--- config.mk ---
export PLATFORM = ihp-sg13g2
export DESIGN_NAME = score_input_conditioner
export DESIGN_NICKNAME = d
export VERILOG_FILES = /design/src/rtl/score_pkg.sv /design/src/rtl/button_debouncer.sv /design/src/rtl/score_input_conditioner.sv
export SDC_FILE = /design/constraint.sdc
export NUM_CORES = 1
export LEC_CHECK = 0
export BUFFER_PORTS_ARGS = -buffer_cell sg13g2_buf_2
export CORE_UTILIZATION = 55
export CTS_BUF_LIST = sg13g2_buf_8
export CTS_CLUSTER_DIAMETER = 100
export DETAILED_ROUTE_END_ITERATION = 8
export PLACE_DENSITY = 0.75
export SLEW_MARGIN = 20
export SYNTH_ARGS = -nofsm -noshare
export SYNTH_HDL_FRONTEND = slang
export SYNTH_HIERARCHICAL = 1
export SYNTH_SLANG_ARGS = --single-unit
--- constraint.sdc ---
create_clock -name clock -period 2.7 [get_ports clock]
set_input_delay 0.405 -clock clock [delete_from_list [all_inputs] [get_ports clock]]
set_output_delay 0.405 -clock clock [all_outputs]
set_load 0.03 [all_outputs]
--- src/rtl/score_pkg.sv ---
// -----------------------------------------------------------------------------
// score_pkg
// Shared definitions for the scoring input conditioner.
//   state_t     : conditioner FSM states (NORMAL, CONVERSION)
//   EVT_*       : bit index of each scoring event in the request/grant vectors.
//                 Indices follow arbitration priority: index 0 wins over all
//                 higher indices (touchdown > extraPoint > twoPointConversion
//                 > fieldGoal > safety).
//   legal_mask  : events that may be accepted in a given state
//   first_one   : one-hot of the highest-priority (lowest-index) set bit
// -----------------------------------------------------------------------------
package score_pkg;

    typedef enum logic {
        NORMAL     = 1'b0,
        CONVERSION = 1'b1
    } state_t;

    localparam int NUM_EVT = 5;
    localparam int EVT_TD  = 0;
    localparam int EVT_XP  = 1;
    localparam int EVT_TP  = 2;
    localparam int EVT_FG  = 3;
    localparam int EVT_SF  = 4;

    function automatic logic [NUM_EVT-1:0] legal_mask(input state_t s);
        logic [NUM_EVT-1:0] m;
        m = '0;
        if (s == NORMAL) begin
            m[EVT_TD] = 1'b1;
            m[EVT_FG] = 1'b1;
            m[EVT_SF] = 1'b1;
        end else begin
            m[EVT_XP] = 1'b1;
            m[EVT_TP] = 1'b1;
        end
        return m;
    endfunction

    // Scanning from the lowest priority upward leaves the highest-priority
    // set bit as the only survivor.
    function automatic logic [NUM_EVT-1:0] first_one(input logic [NUM_EVT-1:0] v);
        logic [NUM_EVT-1:0] r;
        r = '0;
        for (int i = NUM_EVT - 1; i >= 0; i--) begin
            if (v[i]) begin
                r    = '0;
                r[i] = 1'b1;
            end
        end
        return r;
    endfunction

endpackage

--- src/rtl/button_debouncer.sv ---
// -----------------------------------------------------------------------------
// button_debouncer
// Two-flop synchronizer, stability counter and stable level for one raw
// pushbutton. Emits a one-cycle pulse when the stable level rises.
//   clock  : rising-edge clock
//   rst_n  : active-low reset (already synchronized on deassertion)
//   i_btn  : raw asynchronous button, active-high
//   o_rise : registered pulse, high in the cycle the stable level becomes 1
// -----------------------------------------------------------------------------
module button_debouncer #(
    parameter int DEBOUNCE_CYCLES = 500000
) (
    input  logic clock,
    input  logic rst_n,
    input  logic i_btn,
    output logic o_rise
);

    localparam int           CW   = $clog2(DEBOUNCE_CYCLES + 1);
    // Toggling on the edge that would take the count to DEBOUNCE_CYCLES
    // means the counter never actually holds that value.
    localparam logic [CW-1:0] LAST = CW'(DEBOUNCE_CYCLES - 1);

    logic [1:0]    r_sync;
    logic          r_stable;
    logic [CW-1:0] r_cnt;
    logic          r_rise;

    always_ff @(posedge clock or negedge rst_n) begin
        if (!rst_n) begin
            r_sync   <= '0;
            r_stable <= 1'b0;
            r_cnt    <= '0;
            r_rise   <= 1'b0;
        end else begin
            r_sync <= {r_sync[0], i_btn};
            r_rise <= 1'b0;
            if (r_sync[1] == r_stable) begin
                r_cnt <= '0;
            end else if (r_cnt == LAST) begin
                r_stable <= ~r_stable;
                r_cnt    <= '0;
                // Only a 0->1 change of the stable level is a request.
                r_rise   <= ~r_stable;
            end else begin
                r_cnt <= r_cnt + CW'(1);
            end
        end
    end

    assign o_rise = r_rise;

endmodule

--- src/rtl/score_input_conditioner.sv ---
// -----------------------------------------------------------------------------
// score_input_conditioner
// Debounces five scoring pushbuttons, filters presses that are illegal in the
// current game phase, arbitrates simultaneous presses and issues one-cycle
// scoring pulses.
//   clock                    : rising-edge clock
//   reset                    : asynchronous active-low reset
//   btn_*                    : raw pushbuttons, active-high
//   touchdown .. safety      : registered one-hot scoring pulses
//   conversion_pending       : high while only a conversion attempt is legal
//   rejected                 : pulse when presses were all illegal
// -----------------------------------------------------------------------------
module score_input_conditioner
    import score_pkg::*;
#(
    parameter int DEBOUNCE_CYCLES = 500000
) (
    input  logic clock,
    input  logic reset,
    input  logic btn_touchdown,
    input  logic btn_extra_point,
    input  logic btn_two_point,
    input  logic btn_field_goal,
    input  logic btn_safety,
    output logic touchdown,
    output logic extraPoint,
    output logic twoPointConversion,
    output logic fieldGoal,
    output logic safety,
    output logic conversion_pending,
    output logic rejected
);

    // Reset asserts asynchronously but releases on a clock edge, so every
    // downstream flop leaves reset together.
    logic [1:0] r_rst_sync;
    logic       w_rst_n;

    always_ff @(posedge clock or negedge reset) begin
        if (!reset) begin
            r_rst_sync <= '0;
        end else begin
            r_rst_sync <= {r_rst_sync[0], 1'b1};
        end
    end

    assign w_rst_n = r_rst_sync[1];

    logic [NUM_EVT-1:0] w_btn;
    logic [NUM_EVT-1:0] w_req;

    assign w_btn[EVT_TD] = btn_touchdown;
    assign w_btn[EVT_XP] = btn_extra_point;
    assign w_btn[EVT_TP] = btn_two_point;
    assign w_btn[EVT_FG] = btn_field_goal;
    assign w_btn[EVT_SF] = btn_safety;

    generate
        for (genvar gi = 0; gi < NUM_EVT; gi++) begin : g_deb
            button_debouncer #(
                .DEBOUNCE_CYCLES(DEBOUNCE_CYCLES)
            ) u_deb (
                .clock (clock),
                .rst_n (w_rst_n),
                .i_btn (w_btn[gi]),
                .o_rise(w_req[gi])
            );
        end
    endgenerate

    state_t             r_state;
    state_t             w_state_next;
    logic [NUM_EVT-1:0] w_legal;
    logic [NUM_EVT-1:0] w_grant;
    logic               w_reject;

    always_ff @(posedge clock or negedge w_rst_n) begin
        if (!w_rst_n) begin
            r_state <= NORMAL;
        end else begin
            r_state <= w_state_next;
        end
    end

    always_comb begin
        w_legal      = legal_mask(r_state);
        // Illegal presses are removed before arbitration; lower legal
        // presses lose and are simply dropped.
        w_grant      = first_one(w_req & w_legal);
        w_reject     = (|(w_req & ~w_legal)) && !(|w_grant);
        w_state_next = r_state;
        case (r_state)
            NORMAL: begin
                if (w_grant[EVT_TD]) begin
                    w_state_next = CONVERSION;
                end
            end
            CONVERSION: begin
                if (w_grant[EVT_XP] || w_grant[EVT_TP]) begin
                    w_state_next = NORMAL;
                end
            end
            default: w_state_next = NORMAL;
        endcase
    end

    logic [NUM_EVT-1:0] r_pulse;
    logic               r_rejected;

    always_ff @(posedge clock or negedge w_rst_n) begin
        if (!w_rst_n) begin
            r_pulse    <= '0;
            r_rejected <= 1'b0;
        end else begin
            r_pulse    <= w_grant;
            r_rejected <= w_reject;
        end
    end

    assign touchdown          = r_pulse[EVT_TD];
    assign extraPoint         = r_pulse[EVT_XP];
    assign twoPointConversion = r_pulse[EVT_TP];
    assign fieldGoal          = r_pulse[EVT_FG];
    assign safety             = r_pulse[EVT_SF];
    // r_state is itself a flop, so this flag changes on the same edge as the
    // touchdown pulse that caused the transition.
    assign conversion_pending = (r_state == CONVERSION);
    assign rejected           = r_rejected;

endmodule

==> summary.txt, run 1 <==
Cells and area
  – Final Util: 64.28%
  – Layout area overhead: 12.84%
  – Layout Cells excl Fill: 661
  – Nets@finish: 666
  – Share of cells above drive strength 1: 13.77%
  – N_diodes: 0

Timing
  – Max-fanout violation count: 1
  – Final Hold Viols: 0
  – Sum Neg Setup Slack: 0 ns
  – Max frequency: 737.1 MHz
  – Relative slew slack: 85.75%
  – Clock Skews: 0.008031 ns
  – Slew Viols, Final: 0
  – Actual slew at the worst max-slew pin: 0.3572 ns
  – Fin crit period: 1.357 ns
  – Final period utilization: 50.24%
  – Final setup violation count: 0
  – RSZ-0062 raised after global routing: false

Floorplanning
  – DIE AREA: 30820 sq um
  – I/O pin cnt: 14
  – Cell row count: 36
  – Core Region: 19070 sq um
  – Die X: 175.6 um
  – Tapcells: 0
  – Die Ht: 175.6 um
  – Initial Util: 56.96%

Synth
  – Syn Inst Count: 580
  – Top cells by area, synth: dfrbpq_1, xnor2_1, nor2_1
  – Largest area contributor in the netlist: dfrbpq_1
  – Synth Cell Area: 10860 sq um
  – Synth Register Bits: 124
  – Synth top cells by count: dfrbpq_1, nor2_1, xnor2_1
  – Syn_nets: 587
  – Seq/Total Area, Yosys: 55.91%
  – Post-synth top area share: 55.91%
  – Ys flop type: dfrbpq_1
  – Unique masters post-synth: 27
  – Syn Area/Cell: 18.73 sq um
  – Synth warn: 8
  – Most frequent cell after synthesis: dfrbpq_1

Placement
  – Cells after DPL: 608
  – IO Port Bufs: 13
  – GPL Wtd Cong: 0.4515
  – Half-perimeter wire length after placement: 10080 um

Hold path
  – Hold EP: g_deb[2].u_deb/r_sync[1]
  – Worst Hold Launch: g_deb[2].u_deb/r_sync[0]
  – Min-Delay Path Class: reg -> reg
  – Hold path cells: 0

Worst setup path
  – Worst-case reg-to-reg path depth: 4
  – Max FO, Critical Path: 8
  – Crit Reg-Reg Endpoint: g_deb[3].u_deb/r_cnt[17]
  – CP Capture Type: register
  – Crit Path Category: reg -> reg
  – Setup crit start kind: register
  – RR Startpoint: g_deb[3].u_deb/r_cnt[4]
  – Arrival time worst endpoint: 1.51 ns
  – Reg-to-reg slack, setup: 1.34 ns
  – Worst Path Required: 2.85 ns

Power and ir drop
  – Total Power: 4.514 mW
  – Peak supply drop: 19610 uV
  – Clk network pwr share: 42.5%
  – Switching fraction of total power: 14.48%
  – Total power divided by cell area: 368.2 nW/um^2
  – Flop pwr share: 56.1%
  – Leakage: 500.6 nW
  – Sw Pwr: 0.6536 mW
  – Pint: 3.860 mW
  – Combinational group share of total power: 1.4%

CTS
  – Root Driver: buf_8
  – H-tree depth: 5
  – CTS Hold Bufs: 0
  – Post CTS Setup Buffer Count: 0
  – Post_cts resized: 0
  – Clock Path Buffers: 3
  – Total CTS buffers: 49
  – CTS tree: done
  – CTS Sinks: 124
  – Clk Latency, worst-skew pair: 0.30 ns
  – CTS clk-pin slew, worst paths: 0.02 ns

Global routing
  – Gr usage total: 6.805%
  – Largest net degree at the start of global routing: 17
  – Number of global-route vias before repair: 4303
  – Global-route wire length before repair: 25180 um
  – Initial antenna violation count: 0
  – Grt ovf: 0

Run
  – Max cap viols: 0

Routing
  – Max Used Layer: Metal5
  – Wire length on Metal3: 6403 um
  – Routed Antenna Nets: 0
  – DRC viols: 0
  – Post-DR wirelength/cell: 22.03 um
  – Routed wl Metal4: 275 um
  – Vias per cell: 6.318
  – DR vias: 4176
  – Wl on Metal2: 7866 um
  – Total Wirelength: 14560 um
  – DRT Pass-1 Iters: 4
  – Initial DRC Count: 246

Outcome
  – Outcome: complete, but fails checks
  – Violated checks: max-fanout violations
## critical path, cell delays in order (launching register included)
cell and delay, ns:
dfrbpq_1 0.24, nand3_1 0.33, nor4_2 0.31, mux2_1 0.22
nor4_1 0.11
## worst max path at each step
stage | cells past startpoint | end | slack [ns] | from
after floorplan | 0 | conversion_pending | 0.26 | r_rst_sync[1]
after global placement | 4 | g_deb[4].u_deb/r_cnt[17] | 1.45 | g_deb[4].u_deb/r_cnt[6]
after detailed placement | 4 | g_deb[0].u_deb/r_cnt[17] | 1.38 | g_deb[0].u_deb/r_cnt[6]
after CTS | 4 | g_deb[3].u_deb/r_cnt[17] | 1.35 | g_deb[3].u_deb/r_cnt[4]
after global routing | 4 | g_deb[3].u_deb/r_cnt[17] | 1.23 | g_deb[3].u_deb/r_cnt[4]
final | 4 | g_deb[3].u_deb/r_cnt[17] | 1.34 | g_deb[3].u_deb/r_cnt[4]
## cell families (layout without fill, tap and decap cells)
group | Yosys count | after routing | share of synthesized area [%]
and+or+nand+nor | 299 | 299 | 26.87
DFF | 124 | 124 | 55.91
xor gates and xnor gates | 80 | 80 | 10.69
buffers and inverters | 49 | 130 | 2.872
muxes | 16 | 16 | 2.672
AOI/OAI and AO/OA | 11 | 11 | 0.9185
other | 1 | 1 | 0.06680
## metal layers
layer / vias to the layer above / track usage (%)
Metal5: - / 0
Metal4: 3 / 0.1759
Metal3: 46 / 10.67
Metal2: 1877 / 17.09
Metal1: 2250 / -
## sequential cells by signal (all words and copies together) (netlist names)
name	flops
conversion_pending	1
g_deb.u_deb/o_rise	5
g_deb.u_deb/r_cnt	95
g_deb.u_deb/r_stable	5
g_deb.u_deb/r_sync	10
r_pulse	5
r_rst_sync	2
rejected	1
## layout make-up
cell class | instances | area (sq um)
flip-flops and latches | 124 | 6075
repair buffers | 48 | 372.0
multi-input cells | 406 | 4471
inverters | 29 | 157.9
clock buffers | 49 | 1156
tie cells | 1 | 7.258
clock inverters | 4 | 21.77
fillers | 877 | 6813
## cells in the final DEF, fill, tap and decap left out, types with 15 or more instances in the layout
| cell type | netlist | routed |
|---|---|---|
| nor2_1 | 96 | 96 |
| xnor2_1 | 60 | 60 |
| nor4_1 | 26 | 26 |
| inv_1 | 29 | 33 |
| xor2_1 | 20 | 20 |
| buf_8 | 0 | 49 |
| nor3_1 | 41 | 41 |
| mux2_1 | 16 | 16 |
| nand4_1 | 30 | 30 |
| nand2_1 | 20 | 20 |
| nor2b_1 | 16 | 16 |
| nand3_1 | 20 | 20 |
| dfrbpq_1 | 124 | 124 |
| nor4_2 | 15 | 15 |
| buf_1 | 15 | 35 |
## power groups by stage
stage / logic [mW] / registers [mW] / clock network [mW]
floorplan: 0.0279 / 2.57 / 0
global placement: 0.0629 / 2.55 / 0
detailed placement: 0.0651 / 2.55 / 0
CTS: 0.0660 / 2.53 / 1.95
global route: 0.0738 / 2.53 / 2.05
finish: 0.0648 / 2.53 / 1.92
## metrics by stage
stage / worst slack [ns] / cell area (sq um) / hold WS [ns]
after floorplan: 0.2631 / 10860 / 0.1836
after global placement: 1.447 / 11080 / 0.1841
after detailed placement: 1.383 / 11080 / 0.1842
after CTS: 1.353 / 12260 / 0.1771
after global routing: 1.234 / 12260 / 0.1560
final: 1.343 / 12260 / 0.1890
No activity file was read; power rests on OpenSTA's default activity.
==> inputs of run 2 (changes only) <==
- PLACE_DENSITY: 0.75 -> 0.78
- clock period: 2.7 -> 1.1 ns (I/O delays scaled with it)
==> run 2 against run 1 <==
Effect of this change:
- the flow still finishes with violations (max-fanout violations)
- flip-flop and latch count unchanged
- design area is 9.6% higher
- maximum frequency rose by 25%
- routed wire length rose by 17%
- global-route usage increased by 0.49 points
- cell count is 18% higher
- total power is 150% higher
- register-to-register slack got worse by 1.3 ns
- combinational power grew to 3.4 times the previous value
- critical path type unchanged
- critical endpoint is now g_deb[2].u_deb/r_cnt[18]
==> summary.txt, run 2 (synthesis results as in run 1) <==
Outcome
  – Outcome: complete, but fails checks
  – Violated checks: max-fanout violations

Worst setup path
  – Setup crit start kind: register
  – Crit Path Category: reg -> reg
  – Worst Setup SP: g_deb[2].u_deb/r_cnt[14]
  – CP Capture Type: register
  – Max FO, Critical Path: 4 (-4)
  – Worst Path Required: 1.28 ns (-1.57 ns)
  – RR Startpoint: g_deb[2].u_deb/r_cnt[14]
  – Arrival time worst endpoint: 1.26 ns (-0.25 ns)
  – Reg-to-reg slack, setup: 0.01 ns (-1.33 ns)

Power and ir drop
  – Total Power: 11.17 mW (+150%)
  – Sw Pwr: 1.637 mW (+150%)
  – Leakage: 450.4 nW (-10%)
  – Flop pwr share: 55.6% (-0.5 points)
  – Clk network pwr share: 42.4% (about the same)
  – Pint: 9.528 mW (+150%)
  – Total power divided by cell area: 830.8 nW/um^2 (+130%)
  – Combinational group share of total power: 2.0% (+0.6 points)
  – Peak supply drop: 11260 uV (-43%)
  – Switching fraction of total power: 14.66% (+0.18 points)

Cells and area
  – Max reg flops: 95 (unchanged)
  – N_diodes: 0 (unchanged)
  – Post-route cell area: 13440 sq um (+9.6%)
  – Final Util: 70.46% (+6.2 points)
  – Share of cells above drive strength 1: 23.94% (+10 points)
  – Most common library cell in the layout ignoring fill and taps: buf_1
  – Largest reg by FF count: g_deb.u_deb/r_cnt
  – Nets@finish: 781 (+17%)
  – Commonest non-fill, non-tap cells in the layout: buf_1, nor2_1, dfrbpq_1
  – Layout area overhead: 23.70%
  – Register area: 6167 sq um (+1.5%)
  – Top Registers: g_deb.u_deb/r_cnt x95, g_deb.u_deb/r_sync x10
  – Fillers: 801 (-8.7%)
  – Multi-input logic area: 4565 sq um (+2.1%)

CTS
  – CTS Sinks: 124 (unchanged)
  – Clock Path Buffers: 3 (unchanged)
  – Root Driver: buf_8
  – CTS clk-pin slew, worst paths: 0.02 ns (about the same)
  – CTS tree: done
  – Total CTS buffers: 49 (unchanged)
  – H-tree depth: 5 (unchanged)
  – Clk Latency, worst-skew pair: 0.30 ns (about the same)

Timing
  – Fin crit period: 1.085 ns (-0.2712 ns)
  – Final setup violation count: 0 (unchanged)
  – Clock Skews: 0.009435 ns (+0.001404 ns)
  – RSZ-0062 raised after global routing: true
  – Relative slew slack: 86.34% (+0.59 points)
  – Actual slew at the worst max-slew pin: 0.3424 ns (-0.01476 ns)
  – Max-fanout violation count: 1 (unchanged)
  – Hold_ws: 0.04198 ns (-0.1470 ns)
  – Max frequency: 921.3 MHz (+25%)
  – Final Hold Viols: 0 (unchanged)
  – Final period utilization: 98.68% (+48 points)
  – Sum Neg Setup Slack: 0 ns (unchanged)
  – Slew Viols, Final: 0 (unchanged)

Floorplanning
  – I/O pin cnt: 14 (unchanged)
  – Die Ht: 175.6 um (unchanged)
  – Cell row count: 36 (unchanged)
  – Die X: 175.6 um (unchanged)
  – Initial Util: 56.96% (unchanged)
  – DIE AREA: 30820 sq um (unchanged)
  – Tapcells: 0 (unchanged)
  – Core Region: 19070 sq um (unchanged)

Routing
  – Routed Antenna Nets: 0 (unchanged)
  – Post-DR wirelength/cell: 22.01 um (-0.11%)
  – DRC viols: 0 (unchanged)
  – Initial DRC Count: 272 (+11%)
  – Total Wirelength: 17100 um (+17%)
  – DRT Pass-1 Iters: 4 (unchanged)
  – DR vias: 4686 (+12%)
  – Vias per cell: 6.031 (-4.5%)

Global routing
  – Initial antenna violation count: 0 (unchanged)
  – Largest net degree at the start of global routing: 17 (unchanged)
  – Global-route wire length before repair: 26930 um (+7.0%)
  – Gr usage total: 7.298% (+0.49 points)
  – Number of global-route vias before repair: 4604 (+7.0%)
  – Grt ovf: 0 (unchanged)

Hold path
  – Min-Delay Path Class: in -> async

Placement
  – IO Port Bufs: 13 (unchanged)
  – Half-perimeter wire length after placement: 11270 um (+12%)
  – DP Area: 11660 sq um (+5.2%)
  – GPL Wtd Cong: 0.4510 (-0.11%)

Run
  – Max cap viols: 0 (unchanged)
## run 2: what timing repair did
item                                    CTS  global route
pin swaps                                 2            36
endpoints found under the hold margin     5             0
hold buffers                              5             0
resized for setup                         4            80
endpoints found under the setup margin    4            44
setup buffers                             0            39
## run 2: critical path: stages, from the launching register on
cell and delay (ns):
dfrbpq_2 0.20, nand4_1 0.21, nor4_2 0.23, buf_2 0.14, and3_1 0.14, nor4_2 0.05
## run 2: worst paths after layout
check	end	cells past startpoint
setup / recovery	g_deb[2].u_deb/r_cnt[18]	5
hold / removal	r_rst_sync[1]	1
setup reg to reg	g_deb[2].u_deb/r_cnt[18]	5
hold reg to reg	g_deb[1].u_deb/r_sync[1]	0
max in group asynchronous	g_deb[1].u_deb/r_cnt[16]	2
min in group clock	g_deb[1].u_deb/r_sync[1]	0
## run 2: power groups by stage
stage / logic (mW) / registers [mW] / clock network, mW
3_5_place_dp: 0.207 / 6.24 / 0
3_3_place_gp: 0.200 / 6.24 / 0
4_1_cts: 0.220 / 6.20 / 4.77
6_report: 0.222 / 6.21 / 4.73
2_1_floorplan: 0.0685 / 6.29 / 0
5_1_grt: 0.247 / 6.21 / 5.02
## run 2: metrics by stage
stage | cells | setup slack, ns
final | 777 | 0.01457
after global routing | 777 | -0.04382
after CTS | 738 | 0.0009839
after detailed placement | 679 | -0.01809
after global placement | 679 | 0.03930
after floorplan | 580 | -0.3375
## run 2: final cells by class
type	count	share of cell area [%]
clock buffers	49	8.600
clock inverters	5	0.2025
inverters	29	1.175
multi-input cells	406	33.97
flip-flops and latches	124	45.89
tie cells	1	0.05400
repair buffers	163	10.11
## run 2: per-layer routing
layer   track usage, %  wire length, um  up-vias  part of all wire, %
Metal4               0              527        2                  3.1
Metal1               -                -     2483                    -
Metal5               0               26        -                 0.15
Metal3           10.48             6684      108                   39
Metal2           19.78             9860     2093                   58
==> inputs of run 3 (changes only) <==
- REMOVE_ABC_BUFFERS: unset -> 1
==> run 3 against run 2 <==
Effect of this change:
- the flow still finishes with violations (max-fanout violations)
- total power about the same
- non-clock buffer count increased by 8
- routed wire length decreased by 1.1%
- worst setup slack got worse by 0.0038 ns
- largest cell class unchanged
- largest power group unchanged
==> summary.txt, run 3 (synthesis results as in run 1) <==
Outcome
  – Outcome: complete, but fails checks
  – Violated checks: max-fanout violations

Cells and area
  – Commonest non-fill, non-tap cells in the layout: buf_1, nor2_1, dfrbpq_1
  – Multi-input logic area: 4583 sq um (+0.40%)
  – Most common library cell in the layout ignoring fill and taps: buf_1
  – Fillers: 810 (+1.1%)
  – N_diodes: 0 (unchanged)
  – Max reg flops: 95 (unchanged)
  – Register area: 6127 sq um (-0.65%)
  – Top Registers: g_deb.u_deb/r_cnt x95, g_deb.u_deb/r_sync x10
  – Share of cells above drive strength 1: 21.81% (-2.1 points)
  – Nets@finish: 789 (+1.0%)
  – Largest reg by FF count: g_deb.u_deb/r_cnt
  – Layout area overhead: 24.57%

Power and ir drop
  – Total Power: 11.17 mW (about the same)
  – Peak supply drop: 8158 uV (-28%)
  – Switching fraction of total power: 14.65% (about the same)
  – Pint: 9.532 mW (about the same)
  – Total power divided by cell area: 825.2 nW/um^2 (-0.67%)
  – Flop pwr share: 55.6% (about the same)
  – Sw Pwr: 1.636 mW (about the same)
  – Leakage: 441.9 nW (-1.9%)
  – Clk network pwr share: 42.4% (about the same)
  – Combinational group share of total power: 2.1% (about the same)

Global routing
  – Gr usage total: 7.365% (+0.067 points)
  – Number of global-route vias before repair: 4666 (+1.3%)
  – Initial antenna violation count: 0 (unchanged)
  – Global-route wire length before repair: 27220 um (+1.1%)
  – Grt ovf: 0 (unchanged)
  – Largest net degree at the start of global routing: 17 (unchanged)

CTS
  – CTS Sinks: 124 (unchanged)
  – Root Driver: buf_8
  – Total CTS buffers: 49 (unchanged)
  – CTS tree: done
  – Clock Path Buffers: 3 (unchanged)
  – Clk Latency, worst-skew pair: 0.30 ns (about the same)
  – H-tree depth: 5 (unchanged)
  – CTS clk-pin slew, worst paths: 0.02 ns (about the same)

Timing
  – Relative slew slack: 86.20% (-0.15 points)
  – Fin crit period: 1.089 ns (+0.003768 ns)
  – Max frequency: 918.1 MHz (-0.35%)
  – Clock Skews: 0.003566 ns (-0.005869 ns)
  – RSZ-0062 raised after global routing: true
  – Sum Neg Setup Slack: 0 ns (unchanged)
  – Final Hold Viols: 0 (unchanged)
  – Actual slew at the worst max-slew pin: 0.3461 ns (+0.003650 ns)
  – Final setup violation count: 0 (unchanged)
  – Post-route setup slack: 0.01080 ns (-0.003768 ns)
  – Max-fanout violation count: 1 (unchanged)
  – Slew Viols, Final: 0 (unchanged)
  – Final period utilization: 99.02% (+0.34 points)

Routing
  – Post-DR wirelength/cell: 21.56 um (-2.0%)
  – Initial DRC Count: 261 (-4.0%)
  – Routed Antenna Nets: 0 (unchanged)
  – Wl on Metal2: 9625 um (-2.4%)
  – Wire length on Metal3: 6710 um (+0.39%)
  – DR vias: 4813 (+2.7%)
  – Vias per cell: 6.139 (+1.8%)
  – DRC viols: 0 (unchanged)
  – Routed wl Metal4: 567 um (+7.6%)
  – Total Wirelength: 16900 um (-1.1%)
  – DRT Pass-1 Iters: 5 (+1)

Worst setup path
  – Reg-to-reg slack, setup: 0.01 ns (about the same)
  – Max FO, Critical Path: 5 (+1)
  – RR Startpoint: g_deb[4].u_deb/r_cnt[12]
  – Arrival time worst endpoint: 1.25 ns (about the same)
  – Crit Path Category: reg -> reg
  – Worst-case reg-to-reg path depth: 6 (+1)
  – Crit Reg-Reg Endpoint: g_deb[4].u_deb/r_cnt[17]
  – Setup crit start kind: register
  – CP Capture Type: register
  – Worst Path Required: 1.26 ns (-0.02 ns)

Floorplanning
  – Die X: 175.6 um (unchanged)
  – Die Ht: 175.6 um (unchanged)
  – Tapcells: 0 (unchanged)
  – Core Region: 19070 sq um (unchanged)
  – I/O pin cnt: 14 (unchanged)
  – Cell row count: 36 (unchanged)
  – Initial Util: 56.96% (unchanged)
  – DIE AREA: 30820 sq um (unchanged)

Placement
  – GPL Wtd Cong: 0.4576 (+1.5%)
  – Half-perimeter wire length after placement: 11290 um (+0.21%)
  – IO Port Bufs: 13 (unchanged)
  – Post-place setup slack: -0.02549 ns (-0.007391 ns)

Hold path
  – Min-Delay Path Class: in -> async

Run
  – Max cap viols: 0 (unchanged)
[run 3: per-layer routing]
layer / share of wire, % / track usage (%)
Metal5: 0 / 0
Metal2: 57 / 19.82
Metal3: 40 / 10.68
Metal4: 3.4 / 0
[run 3: timing repair]
| item | 4_1_cts | 5_1_grt |
|---|---|---|
| resized for setup | 3 | 61 |
| setup buffers | 1 | 25 |
| hold buffers | 5 | 0 |
| endpoints found under the setup margin | 6 | 46 |
| endpoints found under the hold margin | 5 | 0 |
| pin swaps | 3 | 41 |
[run 3: layout make-up]
type / count / area share (%)
Timing Repair Buffer: 171 / 10.94
Clock buffer: 49 / 8.540
Clock inverter: 4 / 0.1609
Multi-Input combinational cell: 406 / 33.87
Tie cell: 1 / 0.05363
Sequential cell: 124 / 45.27
Inverter: 29 / 1.166
[run 3: through the flow]
step | instances | hold slack [ns] | cell area [sq um] | utilization, %
final | 784 | 0.03797 | 13530 | 70.96
after global routing | 784 | 0.01052 | 13530 | 70.96
after CTS | 759 | 0.02674 | 13120 | 68.79
after detailed placement | 700 | 0.1842 | 11850 | 62.12
after global placement | 700 | 0.1841 | 11850 | 62.12
after floorplan | 560 | 0.1836 | 10710 | -
[run 3: worst max-delay path: stages, from the launching register on]
cell	delay [ns]
dfrbpq_1	0.18
buf_1	0.11
nor2b_1	0.13
nand4_1	0.18
nor3_2	0.14
buf_2	0.15
nor4_2	0.05
[run 3: worst max-delay path by stage]
stage / slack [ns] / startpoint / endpoint
floorplan: -1.34 / r_rst_sync[1] / conversion_pending
global placement: 0.02 / g_deb[2].u_deb/r_cnt[3] / g_deb[2].u_deb/r_cnt[14]
detailed placement: -0.03 / g_deb[2].u_deb/r_cnt[3] / g_deb[2].u_deb/r_cnt[14]
CTS: 0.002 / g_deb[3].u_deb/r_cnt[14] / g_deb[3].u_deb/r_cnt[17]
global route: -0.05 / g_deb[0].u_deb/r_cnt[10] / g_deb[0].u_deb/r_cnt[18]
finish: 0.01 / g_deb[4].u_deb/r_cnt[12] / g_deb[4].u_deb/r_cnt[17]
[run 3: power groups by stage]
stage	sequential [mW]	clock, mW	combinational, mW
after floorplan	6.31	0	0.0628
after global placement	6.24	0	0.211
after detailed placement	6.24	0	0.218
after CTS	6.19	4.79	0.231
after global routing	6.21	5.02	0.255
final	6.21	4.73	0.230
